[src/rtl/vga_sync_receiver_if.sv]
// Bundle of the sync inputs and recovered-timing outputs of the VGA sync receiver.
// Latency: none, wiring only.
// Backpressure: none; the raster is free-running and the receiver never stalls it.
//
// Modports:
//   master - raster source / timing consumer: drives Hsync, Vsync; observes the rest.
//   slave  - the receiver: samples Hsync, Vsync; drives counters, measurements, Frame_Start, Locked.
// Build option: VGA_SYNC_RX_ERRCNT_EN adds the 8-bit Lock_Loss_Count signal.
interface vga_sync_receiver_if #(
    parameter int CNT_W = 11
);
    logic             Hsync;
    logic             Vsync;
    logic [CNT_W-1:0] H_Count_Value;
    logic [CNT_W-1:0] V_Count_Value;
    logic [CNT_W-1:0] H_Total;
    logic [CNT_W-1:0] H_Sync_Width;
    logic [CNT_W-1:0] V_Total;
    logic [CNT_W-1:0] V_Sync_Width;
    logic             Frame_Start;
    logic             Locked;
`ifdef VGA_SYNC_RX_ERRCNT_EN
    logic [7:0]       Lock_Loss_Count;
`endif

    modport master (
        output Hsync, Vsync,
        input  H_Count_Value, V_Count_Value, H_Total, H_Sync_Width,
        input  V_Total, V_Sync_Width, Frame_Start, Locked
`ifdef VGA_SYNC_RX_ERRCNT_EN
        , input Lock_Loss_Count
`endif
    );

    modport slave (
        input  Hsync, Vsync,
        output H_Count_Value, V_Count_Value, H_Total, H_Sync_Width,
        output V_Total, V_Sync_Width, Frame_Start, Locked
`ifdef VGA_SYNC_RX_ERRCNT_EN
        , output Lock_Loss_Count
`endif
    );
endinterface

[src/rtl/vga_sync_receiver.sv]
// Recovers pixel/line position from active-low Hsync/Vsync, measures raster timing, declares lock.
// Latency: an input edge sampled at clock n is acted on at clock n+1 (counters reset 2 clocks after the pin edge).
// Backpressure: none; the receiver follows the external raster and cannot stall it.
//
// Ports: clk (pixel clock), rst (synchronous, active high), bus (vga_sync_receiver_if.slave):
//   Hsync/Vsync in; H/V_Count_Value, H_Total, H_Sync_Width, V_Total, V_Sync_Width, Frame_Start, Locked out.
// Build option: VGA_SYNC_RX_ERRCNT_EN adds Lock_Loss_Count (saturating count of lock drops, cleared by rst).
module vga_sync_receiver #(
    parameter int CNT_W       = 11,
    parameter int LOCK_FRAMES = 2
) (
    input  logic                  clk,
    input  logic                  rst,
    vga_sync_receiver_if.slave    bus
);

    localparam logic [CNT_W-1:0] CNT_MAX = '1;
    localparam logic [CNT_W-1:0] CNT_ONE = CNT_W'(1);

    typedef enum logic [1:0] {SEARCH, ARM, VERIFY, LOCKED} state_t;

    state_t             state_q, state_d;
    logic               hs_q, hs_p, vs_q, vs_p;
    logic [CNT_W-1:0]   h_cnt, hw_cnt, v_cnt, vw_cnt;
    logic [CNT_W-1:0]   h_total, h_sync_width, v_total, v_sync_width;
    logic               frame_start;
    logic               locked_q, locked_d;
    logic               line_err;
    logic               first_line;         // next hfall only sets the reference period
    logic [3:0]         match_q, match_d;
    logic [4*CNT_W-1:0] prev_rec;
    logic               lock_lost;

    logic               hfall, hrise, vfall, vrise;
    logic [CNT_W-1:0]   h_period;
    logic [CNT_W-1:0]   h_total_nxt, h_sync_width_nxt, v_total_nxt, v_sync_width_nxt;
    logic [4*CNT_W-1:0] cur_rec;
    logic               rec_match;
    logic               sync_timeout;
    logic [4:0]         match_inc;

    assign hfall = hs_p & ~hs_q;
    assign hrise = ~hs_p & hs_q;
    assign vfall = vs_p & ~vs_q;
    assign vrise = ~vs_p & vs_q;

    // Saturating h_cnt+1: both the free-running increment and the measured line period.
    assign h_period = (h_cnt == CNT_MAX) ? CNT_MAX : h_cnt + CNT_ONE;

    // The frame record compared at vfall includes any measurement landing on that same clock.
    assign h_total_nxt      = hfall ? h_period : h_total;
    assign h_sync_width_nxt = hrise ? hw_cnt   : h_sync_width;
    assign v_total_nxt      = vfall ? v_cnt    : v_total;
    assign v_sync_width_nxt = vrise ? vw_cnt   : v_sync_width;
    assign cur_rec   = {h_total_nxt, h_sync_width_nxt, v_total_nxt, v_sync_width_nxt};
    assign rec_match = (cur_rec == prev_rec);

    // Fires once, on the clock h_cnt enters saturation, so a raster resuming while h_cnt is
    // still pinned at max is not knocked back to SEARCH again.
    assign sync_timeout = !hfall && (h_cnt == CNT_MAX - CNT_ONE);

    assign match_inc = {1'b0, match_q} + 5'd1;

    always_comb begin
        state_d   = state_q;
        match_d   = match_q;
        locked_d  = locked_q;
        lock_lost = 1'b0;
        if (sync_timeout) begin
            state_d   = SEARCH;
            match_d   = '0;
            locked_d  = 1'b0;
            lock_lost = (state_q == LOCKED);
        end else if (vfall) begin
            case (state_q)
                SEARCH: state_d = ARM;
                ARM: begin
                    match_d = '0;
                    state_d = VERIFY;
                end
                VERIFY: begin
                    if (rec_match && !line_err) begin
                        match_d = match_inc[3:0];
                        if (match_inc >= 5'(LOCK_FRAMES)) begin
                            state_d  = LOCKED;
                            locked_d = 1'b1;
                        end
                    end else begin
                        match_d = '0;
                    end
                end
                LOCKED: begin
                    if (!rec_match || line_err) begin
                        state_d   = VERIFY;
                        match_d   = '0;
                        locked_d  = 1'b0;
                        lock_lost = 1'b1;
                    end
                end
                default: state_d = SEARCH;
            endcase
        end
    end

    always_ff @(posedge clk) begin
        if (rst) begin
            hs_q         <= 1'b1;
            hs_p         <= 1'b1;
            vs_q         <= 1'b1;
            vs_p         <= 1'b1;
            h_cnt        <= '0;
            hw_cnt       <= '0;
            v_cnt        <= '0;
            vw_cnt       <= '0;
            h_total      <= '0;
            h_sync_width <= '0;
            v_total      <= '0;
            v_sync_width <= '0;
            frame_start  <= 1'b0;
            line_err     <= 1'b0;
            first_line   <= 1'b1;
            prev_rec     <= '0;
            state_q      <= SEARCH;
            match_q      <= '0;
            locked_q     <= 1'b0;
        end else begin
            hs_q <= bus.Hsync;
            hs_p <= hs_q;
            vs_q <= bus.Vsync;
            vs_p <= vs_q;

            if (hfall) begin
                h_total <= h_period;
                h_cnt   <= '0;
            end else begin
                h_cnt   <= h_period;
            end

            if (hrise) begin
                h_sync_width <= hw_cnt;
                hw_cnt       <= '0;
            end else if (!hs_q && hw_cnt != CNT_MAX) begin
                hw_cnt <= hw_cnt + CNT_ONE;
            end

            // A line whose hfall coincides with vfall belongs to the new frame and is not counted.
            if (vfall) begin
                v_total <= v_cnt;
                v_cnt   <= '0;
            end else if (hfall && v_cnt != CNT_MAX) begin
                v_cnt <= v_cnt + CNT_ONE;
            end

            if (vrise) begin
                v_sync_width <= vw_cnt;
                vw_cnt       <= '0;
            end else if (hfall && !vs_q && vw_cnt != CNT_MAX) begin
                vw_cnt <= vw_cnt + CNT_ONE;
            end

            frame_start <= vfall;

            // line_err is consumed by the lock FSM on this vfall, then restarts for the new frame.
            // The first line of a frame has no trusted reference period, so it is not checked.
            if (vfall) begin
                line_err   <= 1'b0;
                first_line <= !hfall;
                prev_rec   <= cur_rec;
            end else if (hfall) begin
                if (!first_line && h_period != h_total)
                    line_err <= 1'b1;
                first_line <= 1'b0;
            end

            state_q  <= state_d;
            match_q  <= match_d;
            locked_q <= locked_d;
        end
    end

`ifdef VGA_SYNC_RX_ERRCNT_EN
    logic [7:0] loss_cnt;

    always_ff @(posedge clk) begin
        if (rst)
            loss_cnt <= '0;
        else if (lock_lost && loss_cnt != 8'hFF)
            loss_cnt <= loss_cnt + 8'd1;
    end

    assign bus.Lock_Loss_Count = loss_cnt;
`endif

    assign bus.H_Count_Value = h_cnt;
    assign bus.V_Count_Value = v_cnt;
    assign bus.H_Total       = h_total;
    assign bus.H_Sync_Width  = h_sync_width;
    assign bus.V_Total       = v_total;
    assign bus.V_Sync_Width  = v_sync_width;
    assign bus.Frame_Start   = frame_start;
    assign bus.Locked        = locked_q;

endmodule

[src/flat_wrapper.sv]
// flat-port wrapper written by rule: the top's interface ports become plain ports
module vga_sync_receiver_flat 
#(
    parameter int CNT_W       = 11,
    parameter int LOCK_FRAMES = 2
)
  (clk, rst, bus_Hsync, bus_Vsync, bus_H_Count_Value, bus_V_Count_Value, bus_H_Total, bus_H_Sync_Width, bus_V_Total, bus_V_Sync_Width, bus_Frame_Start, bus_Locked);
  vga_sync_receiver_if #(.CNT_W(CNT_W)) bus_i ();
  input  logic clk;
  input  logic rst;
  input wire logic [$bits(bus_i.Hsync)-1:0] bus_Hsync;
  input wire logic [$bits(bus_i.Vsync)-1:0] bus_Vsync;
  output wire logic [$bits(bus_i.H_Count_Value)-1:0] bus_H_Count_Value;
  output wire logic [$bits(bus_i.V_Count_Value)-1:0] bus_V_Count_Value;
  output wire logic [$bits(bus_i.H_Total)-1:0] bus_H_Total;
  output wire logic [$bits(bus_i.H_Sync_Width)-1:0] bus_H_Sync_Width;
  output wire logic [$bits(bus_i.V_Total)-1:0] bus_V_Total;
  output wire logic [$bits(bus_i.V_Sync_Width)-1:0] bus_V_Sync_Width;
  output wire logic [$bits(bus_i.Frame_Start)-1:0] bus_Frame_Start;
  output wire logic [$bits(bus_i.Locked)-1:0] bus_Locked;
  assign bus_i.Hsync = bus_Hsync;
  assign bus_i.Vsync = bus_Vsync;
  assign bus_H_Count_Value = bus_i.H_Count_Value;
  assign bus_V_Count_Value = bus_i.V_Count_Value;
  assign bus_H_Total = bus_i.H_Total;
  assign bus_H_Sync_Width = bus_i.H_Sync_Width;
  assign bus_V_Total = bus_i.V_Total;
  assign bus_V_Sync_Width = bus_i.V_Sync_Width;
  assign bus_Frame_Start = bus_i.Frame_Start;
  assign bus_Locked = bus_i.Locked;
  vga_sync_receiver #(.CNT_W(CNT_W), .LOCK_FRAMES(LOCK_FRAMES)) u_core (.clk(clk), .rst(rst), .bus(bus_i));
endmodule
[config.mk]
export PLATFORM = asap7
export DESIGN_NAME = vga_sync_receiver_flat
export DESIGN_NICKNAME = d
export VERILOG_FILES = /design/src/rtl/vga_sync_receiver_if.sv /design/src/rtl/vga_sync_receiver.sv /design/src/flat_wrapper.sv
export SDC_FILE = /design/constraint.sdc
export NUM_CORES = 1
export LEC_CHECK = 0
export BUFFER_PORTS_ARGS = -buffer_cell BUFx2_ASAP7_75t_R
export CORE_ASPECT_RATIO = 2
export CORE_MARGIN = 1
export CORE_UTILIZATION = 42
export CORNER = TC
export CTS_CLUSTER_DIAMETER = 30
export DETAILED_ROUTE_END_ITERATION = 7
export GPL_ROUTABILITY_DRIVEN = 1
export GPL_TIMING_DRIVEN = 0
export PLACE_DENSITY_LB_ADDON = 0.1
export SETUP_SLACK_MARGIN = 40.0
export SYNTH_ARGS = -nofsm -noshare
export SYNTH_HDL_FRONTEND = slang
export SYNTH_SLANG_ARGS = --single-unit
[constraint.sdc]
# times in ps, capacitances in fF
create_clock -name clk -period 450 [get_ports clk]
set_input_delay 45 -clock clk [delete_from_list [all_inputs] [get_ports clk]]
set_output_delay 45 -clock clk [all_outputs]
set_load 1 [all_outputs]
[asap7_excerpts/config.mk]
# Some lines of asap7/config.mk
# The design's config.mk overrides what is set with ?=.
export DONT_USE_CELLS          = *x1p*_ASAP7* *xp*_ASAP7*
export DONT_USE_CELLS          += SDF* ICG*
export IO_PLACER_H             ?= M4
export IO_PLACER_V             ?= M5
export MIN_ROUTING_LAYER       ?= M2
export MIN_CLK_ROUTING_LAYER   ?= M4
export MAX_ROUTING_LAYER       ?= M7
[asap7_excerpts/tech.lef]
# Some lines of asap7/lef/asap7_tech_1x_201209.lef
LAYER M2
  TYPE ROUTING ;
  DIRECTION HORIZONTAL ;
  WIDTH 0.018 ;
  PITCH 0.045 0.036 ;
END M2
LAYER M3
  TYPE ROUTING ;
  DIRECTION VERTICAL ;
  PITCH 0.036 ;
  WIDTH 0.018 ;
END M3
LAYER M4
  TYPE ROUTING ;
  DIRECTION HORIZONTAL ;
  PITCH 0.048 ;
  WIDTH 0.024 ;
END M4
LAYER M5
  TYPE ROUTING ;
  DIRECTION VERTICAL ;
  PITCH 0.048 ;
  WIDTH 0.024 ;
END M5
LAYER M6
  TYPE ROUTING ;
  DIRECTION HORIZONTAL ;
  PITCH 0.064 ;
  WIDTH 0.032 ;
END M6
LAYER M7
  TYPE ROUTING ;
  DIRECTION VERTICAL ;
  PITCH 0.064 ;
  WIDTH 0.032 ;
  TYPE ROUTING ;
  DIRECTION VERTICAL ;
END M7
# Some lines of asap7/lef/asap7sc7p5t_28_R_1x_220121a.lef
SITE asap7sc7p5t
  CLASS CORE ;
  SIZE 0.054 BY 0.270 ;
END asap7sc7p5t
[asap7_excerpts/setRC.tcl]
# Some lines of asap7/setRC.tcl
# kohm/um and fF/um, for estimates until the routed wires are extracted.
set_layer_rc -layer M2 -resistance 4.62311E-02 -capacitance 1.84542E-01
set_layer_rc -layer M3 -resistance 3.63251E-02 -capacitance 1.53955E-01
set_layer_rc -layer M4 -resistance 2.03083E-02 -capacitance 1.89434E-01
set_layer_rc -layer M5 -resistance 1.93005E-02 -capacitance 1.71593E-01
set_layer_rc -layer M6 -resistance 1.18619E-02 -capacitance 1.76146E-01
set_layer_rc -layer M7 -resistance 1.25311E-02 -capacitance 1.47030E-01
set_wire_rc -signal -resistance 3.23151E-02 -capacitance 1.73323E-01
set_wire_rc -clock -resistance 5.13971E-02 -capacitance 1.44549E-01
[asap7_excerpts/cells.lib]
/* Parts of the Liberty data used for synthesis and timing (excerpt, values as in the source). It
   holds, for a selection of cell families, the type with the most instances after synthesis of the
   first run. Some cells of the worst setup path after layout of the first run are included. Delay
   tables are given for some arcs of that path. Units and nominal conditions, the same in each file,
   are given once. Other cells, attributes and tables are omitted. */
/* asap7/lib/NLDM/asap7sc7p5t_INVBUF_RVT_TT_nldm_220122.lib.gz */
library (asap7sc7p5t_INVBUF_RVT_TT_nldm_211120) {
  delay_model : table_lookup;
  capacitive_load_unit (1,ff);
  leakage_power_unit : "1pW";
  time_unit : "1ps";
  voltage_unit : "1V";
  input_threshold_pct_fall : 50;
  input_threshold_pct_rise : 50;
  nom_temperature : 25;
  nom_voltage : 0.7;
  output_threshold_pct_fall : 50;
  output_threshold_pct_rise : 50;
  slew_lower_threshold_pct_fall : 10;
  slew_lower_threshold_pct_rise : 10;
  slew_upper_threshold_pct_fall : 90;
  slew_upper_threshold_pct_rise : 90;
  operating_conditions (PVT_0P7V_25C) {
    process : 1;
    temperature : 25;
    voltage : 0.7;
  }
  lu_table_template (delay_template_7x7_x1) {
    variable_1 : input_net_transition;
    variable_2 : total_output_net_capacitance;
  }
  cell (BUFx2_ASAP7_75t_R) {
    area : 0.0729;
    leakage_power () {
      value : 136.426;
    }
    pin (Y) {
      direction : output;
      function : "A";
      max_capacitance : 92.16;
    }
    pin (A) {
      direction : input;
      capacitance : 0.534279;
    }
  }
  cell (BUFx6f_ASAP7_75t_R) {
    area : 0.1458;
    pin (Y) {
      direction : output;
      function : "A";
      max_capacitance : 184.32;
      timing () {
        related_pin : "A";
        timing_sense : positive_unate;
        timing_type : combinational;
        cell_fall (delay_template_7x7_x1) {
          index_1 ("5, 10, 20, 40, 80, 160, 320");
          index_2 ("2.88, 5.76, 11.52, 23.04, 46.08, 92.16, 184.32");
          values ( \
            "15.8558, 18.1043, 21.8641, 28.5753, 41.4033, 66.7055, 117.228", \
            "17.6858, 19.9362, 23.7036, 30.4251, 43.2495, 68.5685, 119.083", \
            "21.2604, 23.4789, 27.2467, 33.9522, 46.7578, 72.028, 122.543", \
            "27.2737, 29.6023, 33.501, 40.2615, 53.0502, 78.4474, 128.971", \
            "35.5785, 38.1133, 42.1747, 49.1103, 61.9839, 87.2891, 137.748", \
            "46.8189, 49.6562, 54.0969, 61.3466, 74.2953, 99.6163, 150.213", \
            "62.2754, 65.5446, 70.569, 78.3292, 91.6669, 116.761, 167" \
          );
        }
      }
    }
    pin (A) {
      direction : input;
      capacitance : 1.20287;
    }
  }
  cell (INVx1_ASAP7_75t_R) {
    area : 0.04374;
    leakage_power () {
      value : 51.1588;
    }
    pin (Y) {
      direction : output;
      function : "!A";
      max_capacitance : 46.08;
    }
    pin (A) {
      direction : input;
      capacitance : 0.619928;
    }
  }
}
/* asap7/lib/NLDM/asap7sc7p5t_OA_RVT_TT_nldm_211120.lib.gz */
library (asap7sc7p5t_OA_RVT_TT_nldm_211120) {
  lu_table_template (delay_template_7x7_x1) {
    variable_1 : input_net_transition;
    variable_2 : total_output_net_capacitance;
  }
  cell (OA211x2_ASAP7_75t_R) {
    area : 0.11664;
    pin (Y) {
      direction : output;
      function : "(A1 * B * C) + (A2 * B * C)";
      max_capacitance : 92.16;
      timing () {
        related_pin : "A2";
        timing_sense : positive_unate;
        timing_type : combinational;
        cell_fall (delay_template_7x7_x1) {
          index_1 ("5, 10, 20, 40, 80, 160, 320");
          index_2 ("1.44, 2.88, 5.76, 11.52, 23.04, 46.08, 92.16");
          values ( \
            "31.5578, 35.5282, 41.8861, 52.5695, 72.0952, 109.872, 184.95", \
            "32.887, 36.8456, 43.1907, 53.945, 73.4635, 111.245, 186.321", \
            "35.7935, 39.7477, 46.1009, 56.8596, 76.3913, 114.163, 189.254", \
            "42.454, 46.3592, 52.7151, 63.1819, 82.8913, 120.75, 195.743", \
            "53.2941, 57.3994, 63.9327, 74.7721, 94.315, 132.015, 206.982", \
            "68.507, 72.948, 79.8174, 90.9587, 110.754, 148.618, 223.711", \
            "90.3945, 95.163, 102.684, 114.278, 134.36, 172.45, 247.637" \
          );
        }
      }
    }
    pin (A1) {
      direction : input;
      capacitance : 0.488092;
    }
    pin (A2) {
      direction : input;
      capacitance : 0.516908;
    }
    pin (B) {
      direction : input;
      capacitance : 0.393812;
    }
    pin (C) {
      direction : input;
      capacitance : 0.404454;
    }
  }
}
/* asap7/lib/NLDM/asap7sc7p5t_SEQ_RVT_TT_nldm_220123.lib */
library (asap7sc7p5t_SEQ_RVT_TT_nldm_220123) {
  lu_table_template (delay_template_7x7) {
    variable_1 : input_net_transition;
    variable_2 : total_output_net_capacitance;
  }
  cell (DFFHQNx1_ASAP7_75t_R) {
    area : 0.2916;
    leakage_power () {
      value : 229.737;
    }
    pin (QN) {
      direction : output;
      function : "IQN";
      max_capacitance : 46.08;
      timing () {
        related_pin : "CLK";
        timing_sense : non_unate;
        timing_type : rising_edge;
        cell_fall (delay_template_7x7) {
          index_1 ("5, 10, 20, 40, 80, 160, 320");
          index_2 ("0.72, 1.44, 2.88, 5.76, 11.52, 23.04, 46.08");
          values ( \
            "45.3965, 50.6291, 58.9449, 71.3712, 92.0028, 130.155, 205.035", \
            "47.1353, 52.3665, 60.6831, 73.1098, 93.7363, 131.906, 206.78", \
            "50.4067, 55.6394, 63.9543, 76.3841, 97.0178, 135.181, 210.049", \
            "56.0443, 61.2689, 69.5821, 82.014, 102.663, 140.816, 215.688", \
            "63.7522, 69.0054, 77.3232, 89.7627, 110.403, 148.556, 223.446", \
            "74.2208, 79.4393, 87.7537, 100.194, 120.85, 159.017, 233.905", \
            "88.24, 93.4425, 101.744, 114.199, 134.848, 173.039, 247.907" \
          );
        }
      }
    }
    pin (CLK) {
      direction : input;
      capacitance : 0.474736;
    }
    pin (D) {
      direction : input;
      capacitance : 0.558822;
    }
    ff (IQN,IQNN) {
      clocked_on : "CLK";
      next_state : "!D";
    }
  }
}
/* asap7/lib/NLDM/asap7sc7p5t_SIMPLE_RVT_TT_nldm_211120.lib.gz */
library (asap7sc7p5t_SIMPLE_RVT_TT_nldm_211120) {
  cell (AND3x1_ASAP7_75t_R) {
    area : 0.08748;
    leakage_power () {
      value : 100.76;
    }
    pin (Y) {
      direction : output;
      function : "(A * B * C)";
      max_capacitance : 46.08;
    }
    pin (A) {
      direction : input;
      capacitance : 0.589755;
    }
    pin (B) {
      direction : input;
      capacitance : 0.553015;
    }
    pin (C) {
      direction : input;
      capacitance : 0.55229;
    }
  }
  cell (OR3x1_ASAP7_75t_R) {
    area : 0.08748;
    leakage_power () {
      value : 98.7865;
    }
    pin (Y) {
      direction : output;
      function : "(A) + (B) + (C)";
      max_capacitance : 46.08;
    }
    pin (A) {
      direction : input;
      capacitance : 0.591509;
    }
    pin (B) {
      direction : input;
      capacitance : 0.553062;
    }
    pin (C) {
      direction : input;
      capacitance : 0.553348;
    }
  }
}
# Word level (Yosys, flattened, before mapping)
# Cells that the tools add are included.
dict set report word_totals {
  reg_bits 146
  inputBits 4
  out_inout_bits 68
}
dict set report classes {
  add_sub_neg 5
  magnitude_cmp 1
  n_eq_ne 13
  n_mux 18
  bitwise_logic 8
  n_reduce_logical 27
}
# op count
set op_table {}
lappend op_table {{two-way mux 11 bit} 5}
lappend op_table {{adder 11 x 1 -> 11 bit (second input constant)} 4}
lappend op_table {{equality test 44 bit} 1}
lappend op_table {{inequality test 11 bit (second input constant)} 3}
lappend op_table {{equality test 11 bit (second input constant)} 2}
lappend op_table {{one-hot mux 4 bit (3 select lines)} 1}
lappend op_table {{inequality test 11 bit} 1}
lappend op_table {{OR reduction 2 bit} 5}
lappend op_table {{two-way mux 4 bit} 2}
lappend op_table {{one-hot mux 2 bit (4 select lines)} 1}
lappend op_table {{logical AND 1 bit} 7}
lappend op_table {{zero test 1 bit} 6}
lappend op_table {{two-way mux 2 bit} 3}
lappend op_table {{adder 4 x 1 -> 5 bit (second input constant)} 1}
lappend op_table {{>= comparator 5 x 2 -> 1 bit (second input constant)} 1}
lappend op_table {{two-way mux 1 bit} 5}
lappend op_table {{AND reduction 5 bit} 1}
lappend op_table {{AND 1 bit} 4}
lappend op_table {{equality test 2 bit (second input constant)} 2}
lappend op_table {{inequality test 2 x 1 -> 1 bit (second input constant)} 2}
lappend op_table {{inverter 1 bit} 4}
lappend op_table {{AND reduction 4 bit} 1}
lappend op_table {{nonzero test 2 bit} 2}
lappend op_table {{AND reduction 3 bit} 1}
lappend op_table {{7 further kinds} 7}

# Depth between registers and ports, before layout
# Gate-level depths: netlist of the first run.
dict set report logic_depth {
  depth_word 8
  depth_mapped 11
}

# Worst setup path after synthesis of the first run
# OpenSTA, ideal clock, no wires.
dict set report synth_timing {
  path_kind {flip-flop to flip-flop}
  start {register u_core.h_cnt[2] (netlist: u_core.bus.H_Count_Value[2])}
  end {register u_core.match_q[2]}
  t_arrival_ps 435.3
  t_required_ps 428.6
  slack_ps -6.7
  path_stages_with_launch 12
  path_buffers 2
  synth_period_minus_slack_ps 456.7
  cell_sequence {DFFHQNx1 -> BUFx6f -> OR4x1 -> BUFx6f -> OR5x1 -> OA211x2 -> XOR2x2 -> OR4x1 -> OR4x1 -> OR5x1 -> OA211x2 -> OAI22x1}
}
dict set report synth_via {
  elab_chain_cells 8
  word_cells_on_any_way 15
  classes_between {add/sub: 1; eq/ne: 4; mux: 4; reduce/logical: 6}
}
# element line
set synth_rtl {}
lappend synth_rtl {{start: declaration} vga_sync_receiver.sv:24} ;# logic [CNT_W-1:0] h_cnt, hw_cnt, v_cnt, vw_cnt;
lappend synth_rtl {{start signal: assignment} vga_sync_receiver.sv:136} ;# h_cnt <= h_period;
lappend synth_rtl {{adder 11 x 1 -> 11 bit or equality test 11 bit (tied branches)} vga_sync_receiver.sv:48} ;# assign h_period = (h_cnt == CNT_MAX) ? CNT_MAX : h_cnt + CNT_ONE;
lappend synth_rtl {{two-way mux 11 bit} vga_sync_receiver.sv:48}
lappend synth_rtl {{two-way mux 11 bit} --}
lappend synth_rtl {{equality test 44 bit} vga_sync_receiver.sv:56} ;# assign rec_match = (cur_rec == prev_rec);
lappend synth_rtl {{zero test 1 bit} vga_sync_receiver.sv:93} ;# if (!rec_match || line_err) begin
lappend synth_rtl {{logical OR 1 bit} vga_sync_receiver.sv:93}
lappend synth_rtl {{inequality test 2 bit (no line)} --}
lappend synth_rtl {{AND reduction 3 bit (no line)} --}
lappend synth_rtl {{end signal: assignment} vga_sync_receiver.sv:176} ;# match_q <= match_d;
lappend synth_rtl {{end: declaration} vga_sync_receiver.sv:30} ;# logic [3:0] match_q, match_d;
# Several ways; a longest one is shown, not always the timed one.
# A chain may end at the register's enable or synchronous reset.

# Worst setup path after layout of the first run
# Ends and elaborated chain as after synthesis.

# Cells and area after synthesis of the first run, for the excerpt's cell types
# cell_type count total_area_um2
set synth_cell_usage {}
lappend synth_cell_usage {DFFHQNx1 146 42.574}
lappend synth_cell_usage {INVx1 129 5.642}
lappend synth_cell_usage {AND3x1 60 5.249}
lappend synth_cell_usage {BUFx2 56 4.082}
lappend synth_cell_usage {OR3x1 55 4.811}
lappend synth_cell_usage {OA211x2 42 4.899}
lappend synth_cell_usage {BUFx6f 4 0.583}
lappend synth_cell_usage {{other types (27)} 454 50.738}
lappend synth_cell_usage {{all cells} 946 118.579}

# Cell delays on the worst setup path of the routed design of the first run
# With extracted wires. A load is pins plus wire; the timer also models wire resistance, so a delay can differ from the table's value at that load.
dict set report layout_launch {
  path_kind {flip-flop to flip-flop}
  launch_clk_at_ps 79.4
}
# cell_type arc edge_in_out input_wire_delay_ps input_transition_ps load_cap_fF cell_delay_ps
set layout_path_arcs {}
lappend layout_path_arcs {DFFHQNx1 CLK->QN rise->fall 0.0 12.9 1.29 52.1}
lappend layout_path_arcs {BUFx6f A->Y fall->fall 0.1 23.5 3.14 22.4}
lappend layout_path_arcs {OR4x1 C->Y fall->fall 0.4 8.7 1.26 39.8}
lappend layout_path_arcs {BUFx6f A->Y fall->fall 0.1 18.0 4.64 21.6}
lappend layout_path_arcs {OR5x1 E->Y fall->fall 0.5 10.8 2.13 54.6}
lappend layout_path_arcs {AND4x2 A->Y fall->fall 0.2 27.1 2.96 26.8}
lappend layout_path_arcs {OR4x1 A->Y fall->fall 0.8 14.9 0.58 32.9}
lappend layout_path_arcs {OR5x1 B->Y fall->fall 0.0 12.7 1.28 45.4}
lappend layout_path_arcs {OR4x1 C->Y fall->fall 0.2 20.4 2.65 48.4}
lappend layout_path_arcs {OR5x1 D->Y fall->fall 0.7 28.2 1.82 55.7}
lappend layout_path_arcs {OA211x2 A2->Y fall->fall 0.2 25.2 1.18 36.8}
lappend layout_path_arcs {OAI22x1 B2->Y fall->rise 0.1 14.4 0.76 15.2}
dict set report layout_path_end {
  t_arrival_ps 534.5
  t_required_ps 514.1
  slack_ps -20.4
}

==> metrics.cfg, run 1 <==
[global_route]
m4_usage = 0.0256
grt_usage = 0.116
grt_pass1_vias = 8576
grt_overflow = 0
m3_usage = 0.295
grt_pass1_wl_um = 4990
grt_max_degree = 17
use_m2 = 0.201
grt-busiest-layer = M3

[timing]
hold_viol = 0
period_share = 1.05
layout_min_cycle_time_ps = 470
fin_setup_tns_ps = -63.0
skew_ps = 8.78
slew_viol_final = 0
setup_viol = 5
fin_ws_ps = -20.4
fmax_ghz = 2.13
rsz0062_at_grt = yes
worst-slew-pin-transition_ps = 84.2
max_slew_margin = 0.737

[placement]
portBuffers = 70
place_ws_ps = -43.5
placed_cells_incl_taps = 1190
dp_hpwl_um = 2670
routabilityCongestion = 0.586

[critical_path]
cp-end-kind = flip-flop
slowest_stage = OR5x1
crit_path_max_fanout = 5
path_cells = BUFx6f, OR4x1, BUFx6f, OR5x1, AND4x2, OR4x1, OR5x1, OR4x1, OR5x1, OA211x2, OAI22x1
crit_buf_inv = 2
arrival_ps = 534
critPathMaxStageDelay_ps = 56
worstSetupPathType = reg -> reg
cp-start-kind = flip-flop
crit_family = simple AND/OR/NAND/NOR gates
cp.required_ps = 514

[synth]
synthFlopType = DFFHQNx1
synth-seq-area-share = 0.359
ys_warn_count = 1
ys_top_cells_by_count = DFFHQNx1, INVx1, AND3x1
syn_avg_cell_area_um2 = 0.125
netlist_area_um2 = 119
yosysTopAreaCellShare = 0.359
ys_ff_latch = 146
syn-instance-count = 946
synthMostInstantiatedCell = DFFHQNx1
synthArstFlopShare = 0
synth_nets = 950
yosysUniqueCellTypes = 34
synth_area_leaders = DFFHQNx1, INVx1, OR4x1
synth_area_leader_cell = DFFHQNx1

[cts]
cts_made_buffers = 17
clock_path_buffers = 2
clk_latency_ps = 82
clk_pin_slew_ps = 13
htreeDepth = 4
clock-sinks = 146
tritoncts = built
root_buffer = BUFx8

[drt]
drt-pass1-iter-count = 3
vias = 9490
viasPerCell = 7.59
drc_errors = 0
ant_nets = 0
wl_per_cell_um = 2.75
drt-initial-drc-count = 184
wirelength_um = 3440

[floorplanning]
dieArea_um2 = 358
initial_utilization = 0.427
rows = 87
core_um2 = 278
die_w_um = 13.9
chipHeight_um = 25.8
io_pins = 72

[final_layout]
drive_gt1_frac = 0.356
nNetsFinal = 1067
fill_cells = 1540
final_util = 0.503
multiInputGateArea_um2 = 65.7
syn_to_final_growth_pct = 17.9
seqCellArea_um2 = 42.6
final_cells = 1250
n_antenna_cell = 0

[power_and_ir_drop]
power_density_nw_per_um2 = 7920
peakVddDrop_mv = 3.48
power_mw = 1.11
p_leak_nw = 136

[status]
violations = negative setup slack
outcome = finished, violations left

[worst_hold_path]
min_path_type = in -> reg

[job]
maxCapViolCount = 0

## layout by cell type (no fill, tap or decap), types with 25 or more instances in the layout
cell type / count
BUFx2: 120
AO21x1: 31
NAND2x1: 30
DFFHQNx1: 144
NOR2x1: 41
OR5x1: 25
AND3x1: 60
OR4x1: 52
OA21x2: 40
AND2x2: 39
INVx1: 126
AND4x1: 29
OA211x2: 42
OR3x1: 54
BUFx3: 30
## flip-flops by register name, summed over array words and instances (netlist names), 2 cells and up
register,count
u_core.hw_cnt,11
u_core.bus.V_Sync_Width,11
u_core.prev_rec,44
u_core.bus.H_Count_Value,11
u_core.bus.H_Sync_Width,11
u_core.vw_cnt,11
u_core.bus.H_Total,11
u_core.state_q,2
u_core.bus.V_Total,11
u_core.match_q,4
u_core.bus.V_Count_Value,11
## where the power goes
part / internal (mW) / leakage (nW) / switching, mW
logic: 0.0708 / 91.0 / 0.0804
registers: 0.402 / 32.3 / 0.0102
clock network: 0.359 / 12.4 / 0.185
total: 0.832 / 136 / 0.275
## kinds of logic after synthesis
kind of cell              synth area share
xor gates and xnor gates            0.0500
buffers and inverters               0.0877
and+or+nand+nor                      0.298
AOI/OAI and AO/OA                    0.205
DFF                                  0.359
## tightest hold or removal path: cells and delay by family
family / cells / cell delay, ps
buffers and inverters: 2 / 32
and+or+nand+nor: 1 / 21
## final cells by class
type                    count  area share
multi-input cells         610       0.470
flip-flops and latches    146       0.305
repair buffers             98      0.0550
clock buffers              25      0.0531
inverters                 129      0.0407
well taps                 174      0.0363
plain buffers              61      0.0359
clock inverters             7     0.00438
## metal layers
metal  share of wire  wire (um)
M2              0.31       1080
M3              0.60       2070
M4             0.060        208
M5             0.024         83
M6                 0          0
M7                 0          0
## worst paths after layout
kind / slack, ps / cells after the start / end / from
worst max-delay path: -20 / 11 / u_core.match_q[2] / u_core.bus.H_Count_Value[2]
worst min-delay path: 7 / 3 / u_core.hs_q / bus_Hsync
worst max register to register: -20 / 11 / u_core.match_q[2] / u_core.bus.H_Count_Value[2]
worst min register to register: 52 / 1 / u_core.prev_rec[34] / u_core.prev_rec[34]
## metrics by stage
stage | instance area, um^2 | hold slack, ps
6_report | 140 | 6.81
5_1_grt | 140 | 3.99
4_1_cts | 138 | 0.580
3_5_place_dp | 129 | 53.0
3_3_place_gp | 129 | 52.2
2_1_floorplan | 119 | 50.7
## timing repair
action	4_1_cts	5_1_grt
setup buffers	14	11
endpoints found under the hold margin	2	1
pin swaps	8	15
endpoints found under the setup margin	11	13
hold buffers	2	1
cloned	0	0
resized for setup	11	14
(Power assumes the default switching activity.)
==> inputs of run 2 (changes only) <==
SKIP_LAST_GASP = 1   (was default)
==> run 2 against run 1 <==
  * The run still ends with negative setup slack unresolved
  * Count of clock-buffer cells in the layout is the same
  * Final area barely moved
  * Via count about the same
  * Register-to-register slack about the same
  * Combinational power barely moved
  * Clock skew hardly changed
  * Final cell count unchanged
  * Largest cell class unchanged
  * Largest power group unchanged
  * Highest routed layer unchanged
==> metrics.cfg, run 2 (synthesis results as in run 1) <==
[final_layout]
final_common_cell = DFFHQNx1
largest_reg_flops = 44
n_antenna_cell = 0
multiInputGateArea_um2 = 65.7
design_area_um2 = 140
seqCellArea_um2 = 42.6
nNetsFinal = 1067
regMostFlops = u_core.prev_rec
syn_to_final_growth_pct = 17.9
final_cell_mix = DFFHQNx1, INVx1, BUFx2, AND3x1, OR3x1
drive_gt1_frac = 0.356
fill_cells = 1541

[timing]
skew_ps = 8.78
setup_viol = 5
rsz0062_at_grt = yes
period_share = 1.05
worst-slew-pin-transition_ps = 84.2
slew_viol_final = 0
hold_viol = 0
layout_min_cycle_time_ps = 470
max_slew_margin = 0.737
fmax_ghz = 2.13
fin_ws_ps = -20.4

[drt]
drt-pass1-iter-count = 3
wl_per_cell_um = 2.75
wirelength_um = 3440
viasPerCell = 7.59
drc_errors = 0
ant_nets = 0
vias = 9486
drt-initial-drc-count = 184

[critical_path]
crit_path_max_fanout = 5
arrival_ps = 534
worstSetupPathType = reg -> reg
cp.required_ps = 514
cp-end-kind = flip-flop
ff2ff_setup_slack_ps = -20
cp-start-kind = flip-flop

[global_route]
grt_usage = 0.116
grt_pass1_vias = 8576
grt_max_degree = 17
grt_pass1_wl_um = 4990
grt_overflow = 0

[floorplanning]
chipHeight_um = 25.8
dieArea_um2 = 358
core_um2 = 278
initial_utilization = 0.427
io_pins = 72
die_w_um = 13.9
rows = 87

[cts]
clk_pin_slew_ps = 13
htreeDepth = 4
clock-sinks = 146
clock_path_buffers = 2
clk_latency_ps = 82
root_buffer = BUFx8
cts_made_buffers = 17
tritoncts = built

[placement]
dp_hpwl_um = 2670
placement.cell_area_um2 = 129
routabilityCongestion = 0.586
portBuffers = 70

[status]
violations = negative setup slack
outcome = finished, violations left

[job]
maxCapViolCount = 0

[power_and_ir_drop]
power_mw = 1.11
p_leak_nw = 136
peakVddDrop_mv = 3.48
power_density_nw_per_um2 = 7920

[worst_hold_path]
min_path_type = in -> reg

-- run 2: cell count changes in the layout (fill, tap and decap cells not counted) --
cell and delta:
BUFx2 +2, BUFx3 -2
-- run 2: worst max-delay path: stages, from the launching register on --
cell	delay (ps)
DFFHQNx1	52
BUFx6f	22
OR4x1	40
BUFx6f	22
OR5x1	55
AND4x2	27
OR4x1	33
OR5x1	45
OR4x1	48
OR5x1	56
OA211x2	37
OAI22x1	15
-- run 2: path summary, 6_finish.rpt --
path | depth (start not counted) | end | startpoint
hold / removal | 3 | u_core.hs_q | bus_Hsync
hold reg to reg | 1 | u_core.prev_rec[34] | u_core.prev_rec[34]
setup / recovery | 11 | u_core.match_q[2] | u_core.bus.H_Count_Value[2]
setup reg to reg | 11 | u_core.match_q[2] | u_core.bus.H_Count_Value[2]
-- run 2: layout make-up --
| class | count | share of cell area |
|---|---|---|
| plain buffers | 61 | 0.0357 |
| clock buffers | 25 | 0.0531 |
| clock inverters | 7 | 0.00438 |
| inverters | 129 | 0.0407 |
| multi-input cells | 610 | 0.470 |
| flip-flops and latches | 146 | 0.305 |
| well taps | 174 | 0.0363 |
| repair buffers | 98 | 0.0550 |
-- run 2: report_power, final --
part	switching, mW	internal, mW
registers	0.0102	0.402
logic	0.0804	0.0707
clock network	0.185	0.359
total	0.275	0.832
-- run 2: per-layer routing --
metal  routed length [um]  GRT usage
M6                      0          0
M5                     83     0.0277
M3                   2070      0.295
M7                      0          0
M2                   1080      0.201
M4                    208     0.0256
-- run 2: repair_timing --
action,in CTS,in global routing
setup buffers,14,11
hold endpoints to repair,2,1
pin swaps,8,15
endpoints found under the setup margin,11,13
hold buffers,2,1
resized for setup,11,12
-- run 2: per-stage QoR --
stage / utilization / setup TNS (ps) / hold slack (ps) / worst slack (ps) / std cells
after global placement: 0.463 / -187 / 52.2 / -43.1 / 1190
final: 0.503 / -63.0 / 6.81 / -20.4 / 1250
after detailed placement: 0.463 / -183 / 53.0 / -43.5 / 1190
after CTS: 0.498 / -61.1 / 0.580 / -17.5 / 1238
after global routing: 0.503 / -89.5 / 3.99 / -22.8 / 1250
after floorplan: - / -1.51 / 50.7 / -1.51 / 946
